File: config.mk
export PLATFORM = ihp-sg13g2
export DESIGN_NAME = uart_tx_flat
export DESIGN_NICKNAME = d
export VERILOG_FILES = /design/src/rtl/uart_tx_if.sv /design/src/rtl/uart_tx.sv /design/src/flat_wrapper.sv
export SDC_FILE = /design/constraint.sdc
export NUM_CORES = 1
export LEC_CHECK = 0
export BUFFER_PORTS_ARGS = -buffer_cell sg13g2_buf_4
export CORE_UTILIZATION = 25
export CTS_CLUSTER_DIAMETER = 80
export DETAILED_ROUTE_END_ITERATION = 16
export PLACE_DENSITY = 0.47
export SYNTH_ARGS = -nofsm -noshare
export SYNTH_HDL_FRONTEND = slang
export SYNTH_SLANG_ARGS = --single-unit
File: constraint.sdc
create_clock -name clk -period 2.35 [get_ports clk]
set_input_delay 0.1175 -clock clk [delete_from_list [all_inputs] [get_ports clk]]
set_output_delay 0.1175 -clock clk [all_outputs]
set_load 0.01 [all_outputs]
File: src/rtl/uart_tx_if.sv
// Register-side and line-side signals of the UART transmitter.
// slave is the transmitter; master is whoever writes bytes and owns the line.
interface uart_tx_if #(
  parameter int PAYLOAD_BITS = 8
);
  logic                    uart_tx_en;
  logic [PAYLOAD_BITS-1:0] uart_tx_data;
  logic                    uart_tx_busy;
  logic                    uart_tx_active;
  logic                    uart_txd;
  logic                    uart_cts;

  modport master (
    output uart_tx_en, uart_tx_data, uart_cts,
    input  uart_tx_busy, uart_tx_active, uart_txd
  );

  modport slave (
    input  uart_tx_en, uart_tx_data, uart_cts,
    output uart_tx_busy, uart_tx_active, uart_txd
  );
endinterface

File: src/rtl/uart_tx.sv
// UART transmitter: one-byte holding register, start/data/stop serialiser,
// CTS-gated frame launch with back-to-back frames when the next byte is ready.
module uart_tx #(
  parameter int BIT_RATE     = 9600,
  parameter int CLK_HZ       = 50_000_000,
  parameter int PAYLOAD_BITS = 8,
  parameter int STOP_BITS    = 1
) (
  input  logic     clk,
  input  logic     reset,
  uart_tx_if.slave tx
);
  localparam int BIT_PERIOD = CLK_HZ / BIT_RATE;
  localparam int TW = (BIT_PERIOD > 1) ? $clog2(BIT_PERIOD) : 1;
  localparam int BW = (PAYLOAD_BITS > 1) ? $clog2(PAYLOAD_BITS) : 1;
  localparam logic [TW-1:0] TIMER_LAST = TW'(BIT_PERIOD - 1);
  localparam logic [BW-1:0] DATA_LAST  = BW'(PAYLOAD_BITS - 1);

  typedef enum logic [1:0] {IDLE, START, DATA, STOP} state_e;

  state_e                  state_q;
  logic [TW-1:0]           timer_q;
  logic [BW-1:0]           bit_q;
  logic                    stop_q;
  logic [PAYLOAD_BITS-1:0] hold_q;
  logic [PAYLOAD_BITS-1:0] shift_q;
  logic                    hold_full_q;
  logic                    txd_q;
  logic                    active_q;
  logic                    cts_meta_q;
  logic                    cts_sync_q;

  logic bit_done_d;
  logic last_stop_d;
  logic go_d;

  assign bit_done_d  = (timer_q == TIMER_LAST);
  assign last_stop_d = (STOP_BITS == 1) || stop_q;
  // Launch from idle, or seamlessly on the final clock of the last stop bit.
  assign go_d = hold_full_q && !cts_sync_q &&
                ((state_q == IDLE) || ((state_q == STOP) && bit_done_d && last_stop_d));

  always_ff @(posedge clk or posedge reset) begin
    if (reset) begin
      state_q     <= IDLE;
      timer_q     <= '0;
      bit_q       <= '0;
      stop_q      <= 1'b0;
      hold_q      <= '0;
      shift_q     <= '0;
      hold_full_q <= 1'b0;
      txd_q       <= 1'b1;
      active_q    <= 1'b0;
      cts_meta_q  <= 1'b1;
      cts_sync_q  <= 1'b1;
    end else begin
      cts_meta_q <= tx.uart_cts;
      cts_sync_q <= cts_meta_q;

      // busy is the pre-edge hold_full_q, so a write never collides with a launch.
      if (tx.uart_tx_en && !hold_full_q) begin
        hold_q      <= tx.uart_tx_data;
        hold_full_q <= 1'b1;
      end

      if (go_d) begin
        shift_q     <= hold_q;
        hold_full_q <= 1'b0;
        state_q     <= START;
        txd_q       <= 1'b0;
        active_q    <= 1'b1;
        timer_q     <= '0;
      end else begin
        case (state_q)
          IDLE: begin
            timer_q  <= '0;
            txd_q    <= 1'b1;
            active_q <= 1'b0;
          end
          START: begin
            if (bit_done_d) begin
              state_q <= DATA;
              timer_q <= '0;
              bit_q   <= '0;
              txd_q   <= shift_q[0];
              shift_q <= shift_q >> 1;
            end else begin
              timer_q <= timer_q + 1'b1;
            end
          end
          DATA: begin
            if (bit_done_d) begin
              timer_q <= '0;
              if (bit_q == DATA_LAST) begin
                state_q <= STOP;
                stop_q  <= 1'b0;
                txd_q   <= 1'b1;
              end else begin
                bit_q   <= bit_q + 1'b1;
                txd_q   <= shift_q[0];
                shift_q <= shift_q >> 1;
              end
            end else begin
              timer_q <= timer_q + 1'b1;
            end
          end
          STOP: begin
            txd_q <= 1'b1;
            if (bit_done_d) begin
              timer_q <= '0;
              if (last_stop_d) begin
                state_q  <= IDLE;
                active_q <= 1'b0;
              end else begin
                stop_q <= 1'b1;
              end
            end else begin
              timer_q <= timer_q + 1'b1;
            end
          end
          default: begin
            state_q  <= IDLE;
            txd_q    <= 1'b1;
            active_q <= 1'b0;
          end
        endcase
      end
    end
  end

  assign tx.uart_txd       = txd_q;
  assign tx.uart_tx_busy   = hold_full_q;
  assign tx.uart_tx_active = active_q;
endmodule
File: src/flat_wrapper.sv
// flat-port wrapper written by rule: the top's interface ports become plain ports
module uart_tx_flat 
#(
  parameter int BIT_RATE     = 9600,
  parameter int CLK_HZ       = 50_000_000,
  parameter int PAYLOAD_BITS = 8,
  parameter int STOP_BITS    = 1
)
  (clk, reset, tx_uart_tx_en, tx_uart_tx_data, tx_uart_cts, tx_uart_tx_busy, tx_uart_tx_active, tx_uart_txd);
  uart_tx_if #(.PAYLOAD_BITS(PAYLOAD_BITS)) tx_i ();
  input  logic clk;
  input  logic reset;
  input wire logic [$bits(tx_i.uart_tx_en)-1:0] tx_uart_tx_en;
  input wire logic [$bits(tx_i.uart_tx_data)-1:0] tx_uart_tx_data;
  input wire logic [$bits(tx_i.uart_cts)-1:0] tx_uart_cts;
  output wire logic [$bits(tx_i.uart_tx_busy)-1:0] tx_uart_tx_busy;
  output wire logic [$bits(tx_i.uart_tx_active)-1:0] tx_uart_tx_active;
  output wire logic [$bits(tx_i.uart_txd)-1:0] tx_uart_txd;
  assign tx_i.uart_tx_en = tx_uart_tx_en;
  assign tx_i.uart_tx_data = tx_uart_tx_data;
  assign tx_i.uart_cts = tx_uart_cts;
  assign tx_uart_tx_busy = tx_i.uart_tx_busy;
  assign tx_uart_tx_active = tx_i.uart_tx_active;
  assign tx_uart_txd = tx_i.uart_txd;
  uart_tx #(.BIT_RATE(BIT_RATE), .CLK_HZ(CLK_HZ), .PAYLOAD_BITS(PAYLOAD_BITS), .STOP_BITS(STOP_BITS)) u_core (.clk(clk), .reset(reset), .tx(tx_i));
endmodule
==> qor.yml, run 1 <==
setup_path:
  reg2reg_depth: 5
  required_ns: 2.46
  critPathKind: "reg -> reg"
  r2r_end: "u_core.shift_q[7]"
  reg2reg_slack_ns: 0.86
  critPathMaxFanout: 7
  path_cells: "nand3_1 > or4_1 > o21ai_1 > and2_2 > mux2_1"
  setup.worst_path.end_class: "flop"
  max_stage_delay_ns: 0.34
  r2r-start: "u_core.timer_q[0]"
  cpMaxStageDelayCell: "o21ai_1"
  worst_ep_arrival_time_ns: 1.60
  cp-start-kind: "flop"
timing:
  worst_pin_slew_ns: 0.381
  period_share: 0.632
  drv_fanout: 0
  skew_ns: 0.00728
  finalSetupViolCount: 0
  layout_min_cycle_time_ns: 1.49
  fin_tns_setup_ns: 0
  slew-limit-headroom: 0.848
  hold_violations: 0
  max_freq_mhz: 673
  rsz0062_at_grt: "false"
  drv_slew: 0
clock_network:
  postCtsSetupBuffers: 0
  cts_buffer_depth: 2
  numCtsBuffers: 9
  cts_tree: "done"
  htreeDepth: 3
  path_clk_slew_ns: 0.04
  clock_latency_ns: 0.23
  root_buffer: "buf_4"
  numClockSinks: 39
routing:
  avgRoutedWirePerCell_microns: 25.1
  ant_nets: 0
  drc: 0
  wl_microns: 5580
  via_count: 1361
  drtIter0Drc: 42
  viasPerCell: 6.13
  firstDrtPassIters: 4
logic_synthesis:
  syn-instance-count: 189
  yosys_warnings: 1
  ys.flop_type: "dfrbpq_1"
  ys_ff_latch: 39
  ys_types: 29
  syn_avg_cell_area_sq_um: 18.0
  yosysSeqAreaShare: 0.561
  synth_nets: 201
  netlist_area_sq_um: 3410
final_layout:
  fin_util: 0.290
  final_nets: 235
  diodes: 0
  area_growth_pct: 11.9
  layout-drive-gt1-share: 0.122
  fillCellCount: 919
die:
  core_area_sq_um: 13200
  die_x_microns: 152
  die_area_sq_um: 23000
  die_h_microns: 152
  taps: 0
  num_rows: 30
  initial_core_util: 0.259
  ioPinCount: 15
place:
  hpwl_microns: 4210
  place_congestion: 0.459
  port_buffers: 14
global_routing:
  antenna_found_initial: 0
  grt_overflow: 0
  grt_pass1_wl_microns: 9350
  track_usage: 0.0361
  grt_pass1_vias: 1501
  grt_max_degree: 9
  grt_util_metal3: 0.0610
  busiest_layer: "Metal2"
  grt_use_metal2: 0.0862
  metal4_usage: 0
power:
  vdd_drop_max_uv: 2890
  p_leak_nw: 592
  powerDensity_nw_per_um2: 416
hold_path:
  min_path_cells: 3
  hold_start: "tx_uart_tx_data[4]"
  hold_class: "in -> reg"
  holdPathEnd: "u_core.hold_q[4]"
flow_run:
  maxCapViolations: 0
run_status:
  status: "completed"
cell type report:
| class | instances | area (sq um) | share of cell area |
|---|---|---|---|
| clock buffers | 9 | 131 | 0.0343 |
| clock inverters | 1 | 5.44 | 0.00143 |
| inverters | 5 | 27.2 | 0.00714 |
| multi-input cells | 139 | 1420 | 0.372 |
| flip-flops and latches | 39 | 1910 | 0.501 |
| repair buffers | 29 | 321 | 0.0842 |
synthesized netlist by cell type, types with 2 or more instances:
| master | instances | area [sq um] |
|---|---|---|
| nand2b_1 | 3 | 27.2 |
| buf_1 | 5 | 36.3 |
| a221oi_1 | 2 | 29.0 |
| nand2_1 | 14 | 102 |
| nor3_1 | 3 | 27.2 |
| a21o_1 | 2 | 25.4 |
| mux2_1 | 9 | 163 |
| and4_1 | 2 | 29.0 |
| nand3_1 | 17 | 154 |
| nor2b_1 | 14 | 127 |
| inv_1 | 5 | 27.2 |
| nor2_1 | 20 | 145 |
| xnor2_1 | 4 | 58.1 |
| xor2_1 | 9 | 131 |
| nor4_1 | 2 | 21.8 |
| or2_1 | 2 | 18.1 |
| dfrbpq_1 | 39 | 1910 |
| and2_1 | 6 | 54.4 |
| nand4_1 | 4 | 43.5 |
| a21oi_1 | 5 | 45.4 |
| o21ai_1 | 14 | 127 |
power breakdown:
group	total, mW	switching (mW)	internal, mW
registers	1.13	0.0622	1.07
logic	0.168	0.0662	0.102
clock network	0.288	0.146	0.141
total	1.59	0.274	1.31
timing repair:
action	4_1_cts	5_1_grt
resized for setup	0	0
hold buffers	1	0
endpoints found under the hold margin	1	0
per-layer routing:
layer	up-vias	wire (microns)	share of wire
Metal4	3	20	0.0036
Metal5	-	7	0.0013
Metal1	745	-	-
Metal3	9	2620	0.47
Metal2	604	2940	0.53
worst max-delay path: cells and delay by family (launching register included):
family,cells,cell delay (ns)
DFF,1,0.22
AOI/OAI and AO/OA,1,0.34
muxes,1,0.16
and+or+nand+nor,3,0.64
state kept, by name, indices dropped and copies added (netlist names):
signal	cells
u_core.timer_q	13
u_core.cts_meta_q	1
u_core.hold_q	8
u_core.tx.uart_txd	1
u_core.tx.uart_tx_active	1
u_core.tx.uart_tx_busy	1
u_core.cts_sync_q	1
u_core.state_q	2
u_core.shift_q	8
u_core.bit_q	3
cell families (layout without fill, tap and decap cells):
kind of cell,after synthesis,count (layout),synth area share
buffers and inverters,11,44,0.0229
DFF,39,39,0.561
AOI/OAI and AO/OA,24,24,0.0697
and+or+nand+nor,93,93,0.243
xor gates and xnor gates,13,13,0.0554
muxes,9,9,0.0479
worst max-delay path by stage:
stage / end / slack, ns / from
global route: u_core.shift_q[7] / 0.71 / u_core.timer_q[0]
global placement: u_core.shift_q[7] / 0.92 / u_core.timer_q[0]
CTS: u_core.shift_q[7] / 0.87 / u_core.timer_q[0]
floorplan: u_core.shift_q[7] / 1.08 / u_core.timer_q[0]
finish: u_core.shift_q[7] / 0.86 / u_core.timer_q[0]
detailed placement: u_core.shift_q[7] / 0.88 / u_core.timer_q[0]
layout by cell type, fill, tap and decap left out, types with 2 or more instances in the layout:
master	instances
nand2b_1	3
nor2_1	20
buf_4	23
buf_1	14
nor3_1	3
xnor2_1	4
a221oi_1	2
nand3_1	17
nor2b_1	14
and4_1	2
nand4_1	4
inv_1	6
nor4_1	2
mux2_1	9
or2_1	2
dfrbpq_1	39
and2_1	6
xor2_1	9
a21o_1	2
a21oi_1	5
nand2_1	14
o21ai_1	14
stage by stage:
| step | instance area [sq um] | total power, mW | std cells | worst slack [ns] | hold slack [ns] |
|---|---|---|---|---|---|
| after floorplan | 3410 | 1.25 | 189 | 1.08 | 0.168 |
| after global placement | 3660 | 1.31 | 211 | 0.923 | 0.185 |
| after detailed placement | 3660 | 1.31 | 211 | 0.880 | 0.186 |
| after CTS | 3810 | 1.60 | 222 | 0.870 | 0.0367 |
| after global routing | 3810 | 1.66 | 222 | 0.713 | 0.0260 |
| final | 3810 | 1.59 | 222 | 0.865 | 0.0484 |
No activity file was read; power rests on OpenSTA's default activity.
==> inputs of run 2 (changes only) <==
PLACE_DENSITY = 0.49   (was 0.47)
clock period = 1.21 ns   (was 2.35 ns; I/O delays follow)
==> run 2 against run 1 <==
Count of clock-buffer cells in the layout rose by 5. Die area unchanged. Utilization increased by 3.9 points. Sequential power is 91% higher. Setup slack worse by 0.86 ns. Via count is 9.8% higher. Largest cell class unchanged. Critical path depth rose by 8. Worst hold slack improved by 0.13 ns. Final cell count is 21% higher. Combinational power rose to 2.9 times the previous value.
==> qor.yml, run 2 (synthesized netlist as in run 1, its figures left out) <==
run_status:
  status: "completed"
die:
  die_area_sq_um: 23000  # unchanged
  initial_core_util: 0.259  # unchanged
  num_rows: 30  # unchanged
  taps: 0  # unchanged
  die_h_microns: 152  # unchanged
  ioPinCount: 15  # unchanged
  core_area_sq_um: 13200  # unchanged
  die_x_microns: 152  # unchanged
final_layout:
  multi_input_area_sq_um: 1440  # +1.5%
  top_register: "u_core.timer_q"
  seqCellArea_sq_um: 1910  # +0.19%
  area_growth_pct: 26.9
  final_nets: 277  # +18%
  layout_commonest_cell: "buf_1"
  reg.largest.list: "u_core.timer_q x13, u_core.hold_q x8, u_core.shift_q x8"
  diodes: 0  # unchanged
  largest_reg_flops: 13  # unchanged
  layout-drive-gt1-share: 0.164  # +0.0419
  fillCellCount: 881  # -4.1%
  mostFrequentLayoutCells: "42 x buf_1, 37 x dfrbpq_1, 23 x buf_4, 20 x nor2_1, 17 x nand3_1"
setup_path:
  critPathKind: "reg -> reg"
  critPathMaxFanout: 2  # -5
  cp-start-kind: "flop"
  required_ns: 1.32  # -1.14 ns
  worst_ep_arrival_time_ns: 1.31  # -0.29 ns
  setup.worst_path.end_class: "flop"
timing:
  hold_violations: 0  # unchanged
  finalSetupViolCount: 0  # unchanged
  max_freq_mhz: 828  # +23%
  hold-worst-slack_ns: 0.175  # +0.126 ns
  rsz0062_at_grt: "true"
  slew-limit-headroom: 0.886  # +0.0381
  drv_fanout: 0  # unchanged
  layout_min_cycle_time_ns: 1.21  # -0.277 ns
  period_share: 0.999  # +0.367
  worst_pin_slew_ns: 0.286  # -0.0955 ns
  drv_slew: 0  # unchanged
  skew_ns: 0.00703  # -0.000248 ns
clock_network:
  cts_tree: "done"
  root_buffer: "buf_4"
  cts_buffer_depth: 2  # unchanged
  numClockSinks: 39  # unchanged
  numCtsBuffers: 9  # unchanged
  path_clk_slew_ns: 0.04  # about the same
  htreeDepth: 3  # unchanged
  clock_latency_ns: 0.23  # about the same
routing:
  firstDrtPassIters: 5  # +1
  drtIter0Drc: 63  # +50%
  avgRoutedWirePerCell_microns: 22.3  # -11%
  via_count: 1494  # +9.8%
  ant_nets: 0  # unchanged
  wl_microns: 6010  # +7.6%
  drc: 0  # unchanged
  viasPerCell: 5.55  # -9.4%
hold_path:
  hold_class: "in -> async"
power:
  p_comb_frac: 0.147  # +0.041
  pwr-share-clk: 0.193  # +0.011
  p_sw_frac: 0.183  # +0.00980
  fin_total_pwr_mw: 3.27  # +110%
  p_leak_nw: 573  # -3.3%
  powerDensity_nw_per_um2: 757  # +82%
  seqPwrFrac: 0.660  # -0.052
  p_int_mw: 2.67  # +100%
  vdd_drop_max_uv: 9030  # +210%
  switchingPower_mw: 0.598  # +120%
global_routing:
  antenna_found_initial: 0  # unchanged
  grt_pass1_wl_microns: 9690  # +3.7%
  track_usage: 0.0379  # +0.00188
  grt_overflow: 0  # unchanged
  grt_pass1_vias: 1590  # +5.9%
  grt_max_degree: 9  # unchanged
place:
  hpwl_microns: 4220  # +0.33%
  place_congestion: 0.457  # -0.35%
  port_buffers: 14  # unchanged
flow_run:
  maxCapViolations: 0  # unchanged
run 2: timing repair:
action	CTS	global route
pin swaps	2	9
gates resized for setup	1	11
hold buffers	4	6
endpoints found under the hold margin	4	6
endpoints found under the setup margin	3	17
setup buffers	2	11
run 2: path summary, 6_finish.rpt:
path | startpoint | endpoint | slack (ns) | cells after the start
min in group clk | u_core.cts_meta_q | u_core.cts_sync_q | 0.20 | 0
min reg2reg | u_core.cts_meta_q | u_core.cts_sync_q | 0.20 | 0
max | u_core.timer_q[2] | u_core.timer_q[3] | 0.002 | 13
max in group asynchronous | reset | u_core.bit_q[0] | 0.72 | 3
max reg2reg | u_core.timer_q[2] | u_core.timer_q[3] | 0.002 | 13
min | reset | u_core.shift_q[4] | 0.17 | 2
run 2: final cells by class:
cell class | instances | area share
clock buffers | 14 | 0.0386
clock inverters | 1 | 0.00126
inverters | 5 | 0.00629
multi-input cells | 139 | 0.333
flip-flops and latches | 39 | 0.443
repair buffers | 71 | 0.178
run 2: per-stage QoR:
step	cell area (sq um)	cells	util	TNS [ns]	setup WS (ns)
after floorplan	3410	189	-	-0.00551	-0.00551
after global placement	3840	231	0.291	0	0.0195
after detailed placement	3840	231	0.291	-0.00677	-0.00561
after CTS	4100	252	0.311	-0.000278	-0.000278
after global routing	4320	269	0.328	-0.678	-0.0778
final	4320	269	0.328	0	0.00157
run 2: worst max-delay path, stage by stage (launching register included):
cell	delay [ns]
dfrbpq_1	0.18
nand3_1	0.09
buf_1	0.08
buf_1	0.06
buf_1	0.07
buf_1	0.07
buf_1	0.07
buf_1	0.06
buf_1	0.06
buf_1	0.06
buf_1	0.06
buf_1	0.07
xor2_1	0.10
nor2_1	0.05
run 2: metal layers:
layer	GRT usage	vias to the layer above	wire length, microns
Metal1	-	832	-
Metal2	0.0940	649	3320
Metal5	0	-	0
Metal4	0	0	37
Metal3	0.0616	13	2650
run 2: power by group through the flow:
stage               Combinational (mW)  Sequential, mW  Clock, mW
floorplan                        0.247            2.18          0
global placement                 0.406            2.18          0
detailed placement               0.406            2.18          0
CTS                              0.421            2.16      0.663
global route                     0.531            2.18      0.717
finish                           0.481            2.16      0.632
